## config.mk

```make
export PLATFORM = ihp-sg13g2
export DESIGN_NAME = x6_fifo_rr_scheduler_flat
export DESIGN_NICKNAME = d
export VERILOG_FILES = /design/src/rtl/x6_fifo_rr_scheduler_if.sv /design/src/rtl/x6_fifo_rr_scheduler.sv /design/src/flat_wrapper.sv
export SDC_FILE = /design/constraint.sdc
export NUM_CORES = 1
export LEC_CHECK = 0
export BUFFER_PORTS_ARGS = -buffer_cell sg13g2_buf_4
export CAP_MARGIN = 20
export CORE_MARGIN = 20
export CORE_UTILIZATION = 35
export CTS_CLUSTER_DIAMETER = 100
export DETAILED_ROUTE_END_ITERATION = 6
export PLACE_DENSITY = 0.73
export SETUP_SLACK_MARGIN = 0.05
export SYNTH_ARGS = -nofsm -noshare
export SYNTH_HDL_FRONTEND = slang
export SYNTH_SLANG_ARGS = --single-unit
```

## constraint.sdc

```tcl
create_clock -name i_clk -period 1.5 [get_ports i_clk]
set_input_delay 0.15 -clock i_clk [delete_from_list [all_inputs] [get_ports i_clk]]
set_output_delay 0.15 -clock i_clk [all_outputs]
set_load 0.05 [all_outputs]
```

## src/rtl/x6_fifo_rr_scheduler_if.sv

```systemverilog
// x6_fifo_rr_scheduler_if
//   Bundles the lane-side and stream-side signals of the six-lane read scheduler.
//   Lane side:   pok, din (lane i at [i*DW +: DW]), lane_en in; pop out.
//   Stream side: out_ready in; out_valid, out_data, out_lane, out_last out.
//   Status:      busy out (scheduler is in a burst).
//   slave  = scheduler view, master = FIFO bank / downstream view.
interface x6_fifo_rr_scheduler_if #(
  parameter int DW = 32
);
  logic [5:0]      pok;
  logic [6*DW-1:0] din;
  logic [5:0]      lane_en;
  logic            out_ready;
  logic [5:0]      pop;
  logic            out_valid;
  logic [DW-1:0]   out_data;
  logic [2:0]      out_lane;
  logic            out_last;
  logic            busy;

  modport master (
    output pok, din, lane_en, out_ready,
    input  pop, out_valid, out_data, out_lane, out_last, busy
  );

  modport slave (
    input  pok, din, lane_en, out_ready,
    output pop, out_valid, out_data, out_lane, out_last, busy
  );
endinterface

```

## src/rtl/x6_fifo_rr_scheduler.sv

```systemverilog
// x6_fifo_rr_scheduler
//   Round-robin burst scheduler for the six-lane FIFO read path. Grants one lane
//   at a time, pops up to BURST_LEN words from it, and merges the words into a
//   single registered valid/ready output stream.
// Ports
//   i_clk     system clock, rising edge
//   i_init    synchronous active-high reset
//   io_sched  scheduler side of x6_fifo_rr_scheduler_if (lane + stream signals)
//
//   state   | meaning
//   --------+---------------------------------------------------------------
//   S_IDLE  | no grant; pick next requesting lane after r_ptr, no pop
//   S_BURST | lane r_cur granted; pop whenever it has a word and output is free
module x6_fifo_rr_scheduler #(
  parameter int DW        = 32,
  parameter int BURST_LEN = 8
) (
  input  logic                  i_clk,
  input  logic                  i_init,
  x6_fifo_rr_scheduler_if.slave io_sched
);

  typedef enum logic [0:0] {S_IDLE, S_BURST} state_t;

  localparam logic [7:0] LP_BURST = 8'(BURST_LEN);

  state_t        r_state;
  state_t        w_state_nxt;
  logic [2:0]    r_ptr;
  logic [2:0]    r_cur;
  logic [7:0]    r_cnt;
  logic          r_out_valid;
  logic          r_out_last;
  logic [DW-1:0] r_out_data;
  logic [2:0]    r_out_lane;

  logic [5:0]    w_req;
  logic          w_accept;
  logic          w_cur_ok;
  logic          w_pop_en;
  logic [7:0]    w_cnt_inc;
  logic          w_cnt_end;
  logic [5:0]    w_pop;
  logic [DW-1:0] w_cur_data;
  logic          w_pick_vld;
  logic [2:0]    w_pick;
  logic [3:0]    w_sum;

  assign w_accept   = ~r_out_valid | io_sched.out_ready;
  assign w_req      = io_sched.pok & io_sched.lane_en;
  assign w_cur_ok   = w_req[r_cur];
  assign w_cnt_inc  = r_cnt + 8'd1;
  assign w_cnt_end  = (w_cnt_inc == LP_BURST);
  assign w_cur_data = io_sched.din[32'(r_cur)*DW +: DW];

  // Search ptr+6 down to ptr+1 so the nearest requester after ptr is written last.
  always_comb begin
    w_pick_vld = 1'b0;
    w_pick     = 3'd0;
    w_sum      = 4'd0;
    for (int k = 6; k >= 1; k--) begin
      w_sum = {1'b0, r_ptr} + 4'(k);
      if (w_sum >= 4'd6) w_sum = w_sum - 4'd6;
      if (w_req[w_sum[2:0]]) begin
        w_pick_vld = 1'b1;
        w_pick     = w_sum[2:0];
      end
    end
  end

  always_ff @(posedge i_clk) begin
    if (i_init) r_state <= S_IDLE;
    else        r_state <= w_state_nxt;
  end

  always_comb begin
    w_state_nxt = r_state;
    w_pop_en    = 1'b0;
    case (r_state)
      S_IDLE: begin
        if (w_pick_vld) w_state_nxt = S_BURST;
      end
      S_BURST: begin
        w_pop_en = w_cur_ok & w_accept;
        // Backpressure alone keeps the grant; losing the word or enable ends it.
        if (~w_cur_ok | (w_pop_en & w_cnt_end)) w_state_nxt = S_IDLE;
      end
      default: w_state_nxt = S_IDLE;
    endcase
    if (i_init) begin
      w_pop_en    = 1'b0;
      w_state_nxt = S_IDLE;
    end
  end

  assign w_pop = w_pop_en ? (6'b000001 << r_cur) : 6'b000000;

  always_ff @(posedge i_clk) begin
    if (i_init) begin
      r_ptr       <= 3'd5;
      r_cur       <= 3'd0;
      r_cnt       <= 8'd0;
      r_out_valid <= 1'b0;
      r_out_last  <= 1'b0;
      r_out_data  <= '0;
      r_out_lane  <= 3'd0;
    end else begin
      if ((r_state == S_IDLE) && w_pick_vld) begin
        r_cur <= w_pick;
        r_ptr <= w_pick;
        r_cnt <= 8'd0;
      end
      if (w_pop_en) begin
        r_out_data  <= w_cur_data;
        r_out_lane  <= r_cur;
        r_out_valid <= 1'b1;
        r_out_last  <= w_cnt_end;
        r_cnt       <= w_cnt_inc;
      end else if (r_out_valid & io_sched.out_ready) begin
        r_out_valid <= 1'b0;
      end
    end
  end

  assign io_sched.pop       = w_pop;
  assign io_sched.out_valid = r_out_valid;
  assign io_sched.out_data  = r_out_data;
  assign io_sched.out_lane  = r_out_lane;
  assign io_sched.out_last  = r_out_last;
  assign io_sched.busy      = (r_state == S_BURST);

endmodule

```

## src/flat_wrapper.sv

```systemverilog
// flat-port wrapper written by rule: the top's interface ports become plain ports
module x6_fifo_rr_scheduler_flat 
#(
  parameter int DW        = 32,
  parameter int BURST_LEN = 8
)
  (i_clk, i_init, io_sched_pok, io_sched_din, io_sched_lane_en, io_sched_out_ready, io_sched_pop, io_sched_out_valid, io_sched_out_data, io_sched_out_lane, io_sched_out_last, io_sched_busy);
  x6_fifo_rr_scheduler_if #(.DW(DW)) io_sched_i ();
  input  logic i_clk;
  input  logic i_init;
  input wire logic [$bits(io_sched_i.pok)-1:0] io_sched_pok;
  input wire logic [$bits(io_sched_i.din)-1:0] io_sched_din;
  input wire logic [$bits(io_sched_i.lane_en)-1:0] io_sched_lane_en;
  input wire logic [$bits(io_sched_i.out_ready)-1:0] io_sched_out_ready;
  output wire logic [$bits(io_sched_i.pop)-1:0] io_sched_pop;
  output wire logic [$bits(io_sched_i.out_valid)-1:0] io_sched_out_valid;
  output wire logic [$bits(io_sched_i.out_data)-1:0] io_sched_out_data;
  output wire logic [$bits(io_sched_i.out_lane)-1:0] io_sched_out_lane;
  output wire logic [$bits(io_sched_i.out_last)-1:0] io_sched_out_last;
  output wire logic [$bits(io_sched_i.busy)-1:0] io_sched_busy;
  assign io_sched_i.pok = io_sched_pok;
  assign io_sched_i.din = io_sched_din;
  assign io_sched_i.lane_en = io_sched_lane_en;
  assign io_sched_i.out_ready = io_sched_out_ready;
  assign io_sched_pop = io_sched_i.pop;
  assign io_sched_out_valid = io_sched_i.out_valid;
  assign io_sched_out_data = io_sched_i.out_data;
  assign io_sched_out_lane = io_sched_i.out_lane;
  assign io_sched_out_last = io_sched_i.out_last;
  assign io_sched_busy = io_sched_i.busy;
  x6_fifo_rr_scheduler #(.DW(DW), .BURST_LEN(BURST_LEN)) u_core (.i_clk(i_clk), .i_init(i_init), .io_sched(io_sched_i));
endmodule
```

==> reports/metrics.cfg, run 1 <==
[die]
tap-cell-count = 0
fp.dieH_um = 191
start_util = 0.360
die_area_um2 = 36600
die_w_um = 191
num_rows = 39
core_um2 = 22300
ios = 251

[worst_setup_path]
cpMaxStageDelayCell = dfrbpq_2
path_cells = inv_8 > mux4_1 > mux2_2 > nand3_1 > buf_8 > buf_1 > nor4_2 > buf_8 > buf_16 > buf_16
cp-start-kind = flop
path_delay_family = buffers and inverters
worst-path-stages = 10
reg2reg_from = u_core.r_cur[2]
crit_path_end = io_sched_pop[5]
rr_endpoint = u_core.io_sched.out_data[19]
critPathCaptureType = output port
critPathKind = flop to output port
worst-r2r-setup-slack_ps = -90
r2r_cells = 13
slowest_delay_ps = 220
crit_required_ps = 1350
worst-path-buf-inv = 6
worstPathArrival_ps = 1460
path_max_fanout = 4
setup.worst_path.start = u_core.r_cur[2]

[detailed_routing]
route.vias.total = 5613
top_layer_used = Metal5
wirelength_um = 28800
vias_per_cell = 6.07
drt-metal2-wl_um = 14800
wl_per_cell_um = 31.2
drc = 0
metal4_length_um = 1170
drt_first_iter_violations = 409
firstDrtPassIters = 4
wl_metal3_um = 12900
ant_nets = 0

[global_route]
grt_pass1_vias = 5737
grt_start_max_net_pins = 9
grt-ovfl-total = 0
grt_first_pass_wirelength_um = 41900
antenna_found_initial = 0
grt.total_usage = 0.103

[layout]
fin_nets = 1129
seqCellArea_um2 = 2510
area_growth_pct = 68.9
design_area_um2 = 13600
instances_no_fill = 925
final_layout_size_suffix_gt1_frac = 0.397
n_antenna_cell = 0
fillers = 1159
multiInputGateArea_um2 = 4920

[placed_design]
routabilityCongestion = 0.675
post_dp_cell_area_um2 = 12400
place_ws_ps = -99.1
place_inst = 885
dp_hpwl_um = 24400
numPortBuffers = 250

[outcome]
violations = setup timing
status = finished, violations left

[synthesis]
yosysMostFrequentCell = a21oi_1
synthCells = 522
synth-seq-cells = 51
ys_seq_area_frac = 0.311
synthesis.area_um2 = 8020
synth-main-ff-cell = dfrbpq_1
synthTopCellsByArea = dfrbpq_1, mux2_1, a22oi_1
synth_top_cell_area_share = 0.311
ys_types = 41
yosysWarnings = 1
synth.largest_area_cell = dfrbpq_1
synth_common_cells = a21oi_1, mux2_1, a22oi_1
avgSynthCellArea_um2 = 15.4

[sta]
rsz0062_at_grt = yes
max_freq_mhz = 620
period_share = 1.07
drv_fanout = 0
slew_violations = 0
post-route-min-period_ps = 1610
slew-limit-headroom = 0.867
setup_slack_ps = -112
worstMarginPinSlew_ps = 333
fin_skew_ps = 2.46
holdWs_ps = 126
setup_viol = 36
hold_violations = 0

[pwr]
cellPowerDensity_nw_per_um2 = 507
irDropWorstVdd_mv = 15.6
p_leak_nw = 678

[clock_network]
clockBufferDepth = 2
clk_latency_ps = 180
clock-sinks = 51
cts_root_buf = buf_8
numCtsBuffers = 9
clk_pin_slew_ps = 30
cts_tree = done
cts_max_level = 3
hold_buffers = 0

[worst_hold_path]
hp-class = primary input to flop

[job]
drv_cap = 0

[routing by layer]
metal | vias to the layer above | track usage
Metal5 | - | 0
Metal4 | 2 | 0
Metal3 | 218 | 0.167
Metal2 | 2619 | 0.253
Metal1 | 2774 | -
[registers in the layout, indices dropped and copies added (netlist names)]
register and flops:
u_core.io_sched.busy 1, u_core.io_sched.out_data 32, u_core.io_sched.out_lane 3, u_core.io_sched.out_last 1, u_core.io_sched.out_valid 1, u_core.r_cnt 8
u_core.r_cur 3, u_core.r_ptr 2
[worst reg2reg max path, stage delays in order, from the launching register on]
cell,delay (ps)
dfrbpq_2,220
inv_8,30
mux4_1,200
mux2_2,120
nand3_1,120
buf_8,110
buf_1,70
nor4_2,130
buf_8,130
buf_16,70
buf_8,70
buf_16,60
a22oi_1,70
o21ai_1,50
[cell families after synthesis]
logic type	after synthesis	share of synthesized area
compound gates	178	0.228
xor+xnor	1	0.00181
buf+inv	66	0.0961
flops	51	0.311
mux	70	0.181
other cells	1	0.000905
simple gates	155	0.181
[area by class of cell]
class / count / area share
clock buffer: 9 / 0.0157
clock inverter: 5 / 0.00201
inverter: 9 / 0.00562
multi-input combinational: 404 / 0.363
sequential: 51 / 0.185
tie: 51 / 0.0273
timing repair buffer: 396 / 0.401
[power breakdown]
part           switching (mW)  total, mW  internal (mW)
Clock                   0.355      0.808          0.452
Sequential              0.131       2.28           2.15
Combinational            1.87       3.79           1.92
[how the worst min path moves through the flow]
stage	slack, ps	cells after the start	start	end
after CTS	120	3	io_sched_din[166]	u_core.io_sched.out_data[6]
after detailed placement	300	2	u_core.io_sched.out_last	u_core.io_sched.out_last
after global routing	110	3	io_sched_din[166]	u_core.io_sched.out_data[6]
final	130	3	io_sched_din[166]	u_core.io_sched.out_data[6]
after floorplan	250	2	io_sched_din[178]	u_core.io_sched.out_data[18]
after global placement	290	2	u_core.io_sched.out_lane[1]	u_core.io_sched.out_lane[1]
[timing repair]
action	CTS	global route
endpoints found under the hold margin	0	0
setup endpoints to repair	52	56
pin swaps	11	47
setup buffers	12	17
gates resized for setup	35	60
[layout by cell type, fill, tap and decap left out, drive strengths merged]
| cell type | instances |
|---|---|
| dfrbpq | 51 |
| or3 | 2 |
| xnor2 | 1 |
| nand2b | 7 |
| a21o | 6 |
| and2 | 12 |
| a21oi | 61 |
| nor2 | 21 |
| a22oi | 53 |
| a221oi | 17 |
| nand4 | 3 |
| and4 | 2 |
| nor4 | 6 |
| nand3b | 4 |
| or2 | 3 |
| o21ai | 41 |
| buf | 405 |
| mux4 | 9 |
| and3 | 5 |
| or4 | 1 |
| nor2b | 7 |
| tiehi | 51 |
| nand2 | 31 |
| inv | 14 |
| mux2 | 61 |
| nor3 | 41 |
| nand3 | 10 |
[through the flow]
step / setup TNS [ps] / util / power, mW
2_1_floorplan: -168 / - / 4.55
5_1_grt: -4140 / 0.608 / 7.21
3_3_place_gp: -568 / 0.557 / 5.55
3_5_place_dp: -1490 / 0.557 / 5.63
4_1_cts: -1820 / 0.581 / 6.53
6_report: -1360 / 0.608 / 6.88
Power figures use the tool's default switching activity.
==> inputs of run 2 (changes only) <==
==> constraint.sdc (replaced) <==
create_clock -name i_clk -period 1.5 [get_ports i_clk]
set_input_delay 0.15 -clock i_clk [delete_from_list [all_inputs] [get_ports i_clk]]
set_output_delay 0.15 -clock i_clk [all_outputs]
set_load 0.01 [all_outputs]
==> reports/metrics.cfg, run 2 (same netlist as run 1, synthesis figures left out) <==
[global_route]
grt_pass1_vias = 5649  ; -1.5%
grt_start_max_net_pins = 9  ; unchanged
grt.total_usage = 0.103  ; +0.000215
antenna_found_initial = 0  ; unchanged
grt_first_pass_wirelength_um = 42000  ; +0.27%
grt-ovfl-total = 0  ; unchanged

[layout]
layout_common_cells = buf_4, buf_1, mux2_1, a21oi_1, a22oi_1
final_layout_size_suffix_gt1_frac = 0.383  ; -0.0133
fillers = 1190  ; +2.7%
n_antenna_cell = 0  ; unchanged
area_growth_pct = 64.0
layout_commonest_cell = buf_4
largest_reg_flops = 32  ; unchanged
instances_no_fill = 918  ; -0.76%
fin_nets = 1122  ; -0.62%

[clock_network]
numCtsBuffers = 9  ; unchanged
clock-sinks = 51  ; unchanged
clockBufferDepth = 2  ; unchanged
clk_pin_slew_ps = 30  ; about the same
cts_tree = done
cts_root_buf = buf_8
cts_max_level = 3  ; unchanged
clk_latency_ps = 170  ; about the same
hold_buffers = 0  ; unchanged

[detailed_routing]
route.vias.total = 5512  ; -1.8%
wirelength_um = 28900  ; about the same
vias_per_cell = 6.00  ; -1.1%
ant_nets = 0  ; unchanged
top_layer_used = Metal5
wl_metal3_um = 12900  ; +0.47%
metal4_length_um = 1020  ; -13%
wl_per_cell_um = 31.4  ; +0.85%
drc = 0  ; unchanged
drt-metal2-wl_um = 14900  ; +0.72%
firstDrtPassIters = 5  ; +1
drt_first_iter_violations = 411  ; +0.49%

[die]
die_area_um2 = 36600  ; unchanged
core_um2 = 22300  ; unchanged
die_w_um = 191  ; unchanged
ios = 251  ; unchanged
start_util = 0.360  ; unchanged
tap-cell-count = 0  ; unchanged
num_rows = 39  ; unchanged
fp.dieH_um = 191  ; unchanged

[worst_setup_path]
worst-r2r-setup-slack_ps = -100  ; about the same
worstPathArrival_ps = 1630  ; +170 ps
critPathCaptureType = flop
path_max_fanout = 8  ; +4
cpMostUsedCell = a221oi_1
cp-start-kind = flop
cpMaxStageDelayCell = a221oi_1
worst-path-buf-inv = 1  ; -5
path_delay_family = compound AO/OA/AOI/OAI gates
slowest_delay_ps = 240  ; +20 ps
path_cells = nor2b_2 > a221oi_1 > a22oi_1 > nor4_2 > a21o_2 > buf_8 > nand2_2 > a221oi_1
crit_required_ps = 1530  ; +180 ps
critPathKind = flop to flop

[sta]
post-route-min-period_ps = 1600  ; -7.74 ps
rsz0062_at_grt = yes
fin_skew_ps = 3.19  ; +0.725 ps
slew_violations = 0  ; unchanged
setup_viol = 32  ; -11%
hold_violations = 0  ; unchanged
worstMarginPinSlew_ps = 246  ; -86.4 ps
setup_slack_ps = -104  ; +7.74 ps
drv_fanout = 0  ; unchanged
slew-limit-headroom = 0.902  ; +0.0345
period_share = 1.07  ; -0.00516
max_freq_mhz = 623  ; +0.48%

[placed_design]
place_ws_ps = -92.9  ; +6.21 ps
numPortBuffers = 250  ; unchanged
routabilityCongestion = 0.652  ; -3.5%
place_inst = 884  ; -0.11%
dp_hpwl_um = 24800  ; +1.7%

[pwr]
cellPowerDensity_nw_per_um2 = 492  ; -3.0%
p_leak_nw = 691  ; +1.9%
irDropWorstVdd_mv = 7.18  ; -54%

[worst_hold_path]
hp-class = primary input to flop

[outcome]
violations = setup timing
status = finished, violations left

[job]
drv_cap = 0  ; unchanged

## run 2: path summary, 6_finish.rpt
check                                                   from                           end  cells after the start
worst max-delay path                         u_core.r_ptr[0]               u_core.r_cnt[7]                      8
worst min-delay path                       io_sched_din[190]  u_core.io_sched.out_data[30]                      3
worst max register to register               u_core.r_ptr[0]               u_core.r_cnt[7]                      8
worst min register to register  u_core.io_sched.out_data[13]  u_core.io_sched.out_data[13]                      2
## run 2: worst min-delay path: stages
cell	delay (ps)
buf_4	60
nand2_1	30
o21ai_1	40
## run 2: through the flow
stage | TNS [ps] | utilization | cell area (um^2) | total power, mW | hold WS, ps
floorplan | 0 | - | 8390 | 4.30 | 246
detailed placement | -1270 | 0.555 | 12400 | 5.40 | 297
global route | -3200 | 0.590 | 13200 | 6.79 | 133
finish | -1150 | 0.590 | 13200 | 6.47 | 140
global placement | -605 | 0.555 | 12400 | 5.33 | 287
CTS | -864 | 0.578 | 12900 | 6.29 | 128
## run 2: per-layer routing
metal | vias up | global-route usage
Metal5 | - | 0
Metal4 | 2 | 0.00172
Metal3 | 197 | 0.166
Metal2 | 2558 | 0.254
Metal1 | 2755 | -
## run 2: timing repair
action | 4_1_cts | 5_1_grt
pin swaps | 8 | 29
setup endpoints to repair | 45 | 50
resized for setup | 25 | 39
setup buffers | 11 | 10
## run 2: cell type report
cell class	instances	area [um^2]	share of cell area
Tie cell	51	370	0.0281
Sequential cell	51	2510	0.190
Multi-Input combinational cell	404	4850	0.369
Timing Repair Buffer	389	5120	0.389
Clock inverter	5	27.2	0.00207
Inverter	9	67.1	0.00510
Clock buffer	9	212	0.0161
## run 2: power breakdown
part	internal [mW]	total, mW	switching, mW
Clock	0.452	0.800	0.348
Combinational	1.79	3.41	1.61
Sequential	2.15	2.27	0.118
Total	4.39	6.47	2.08
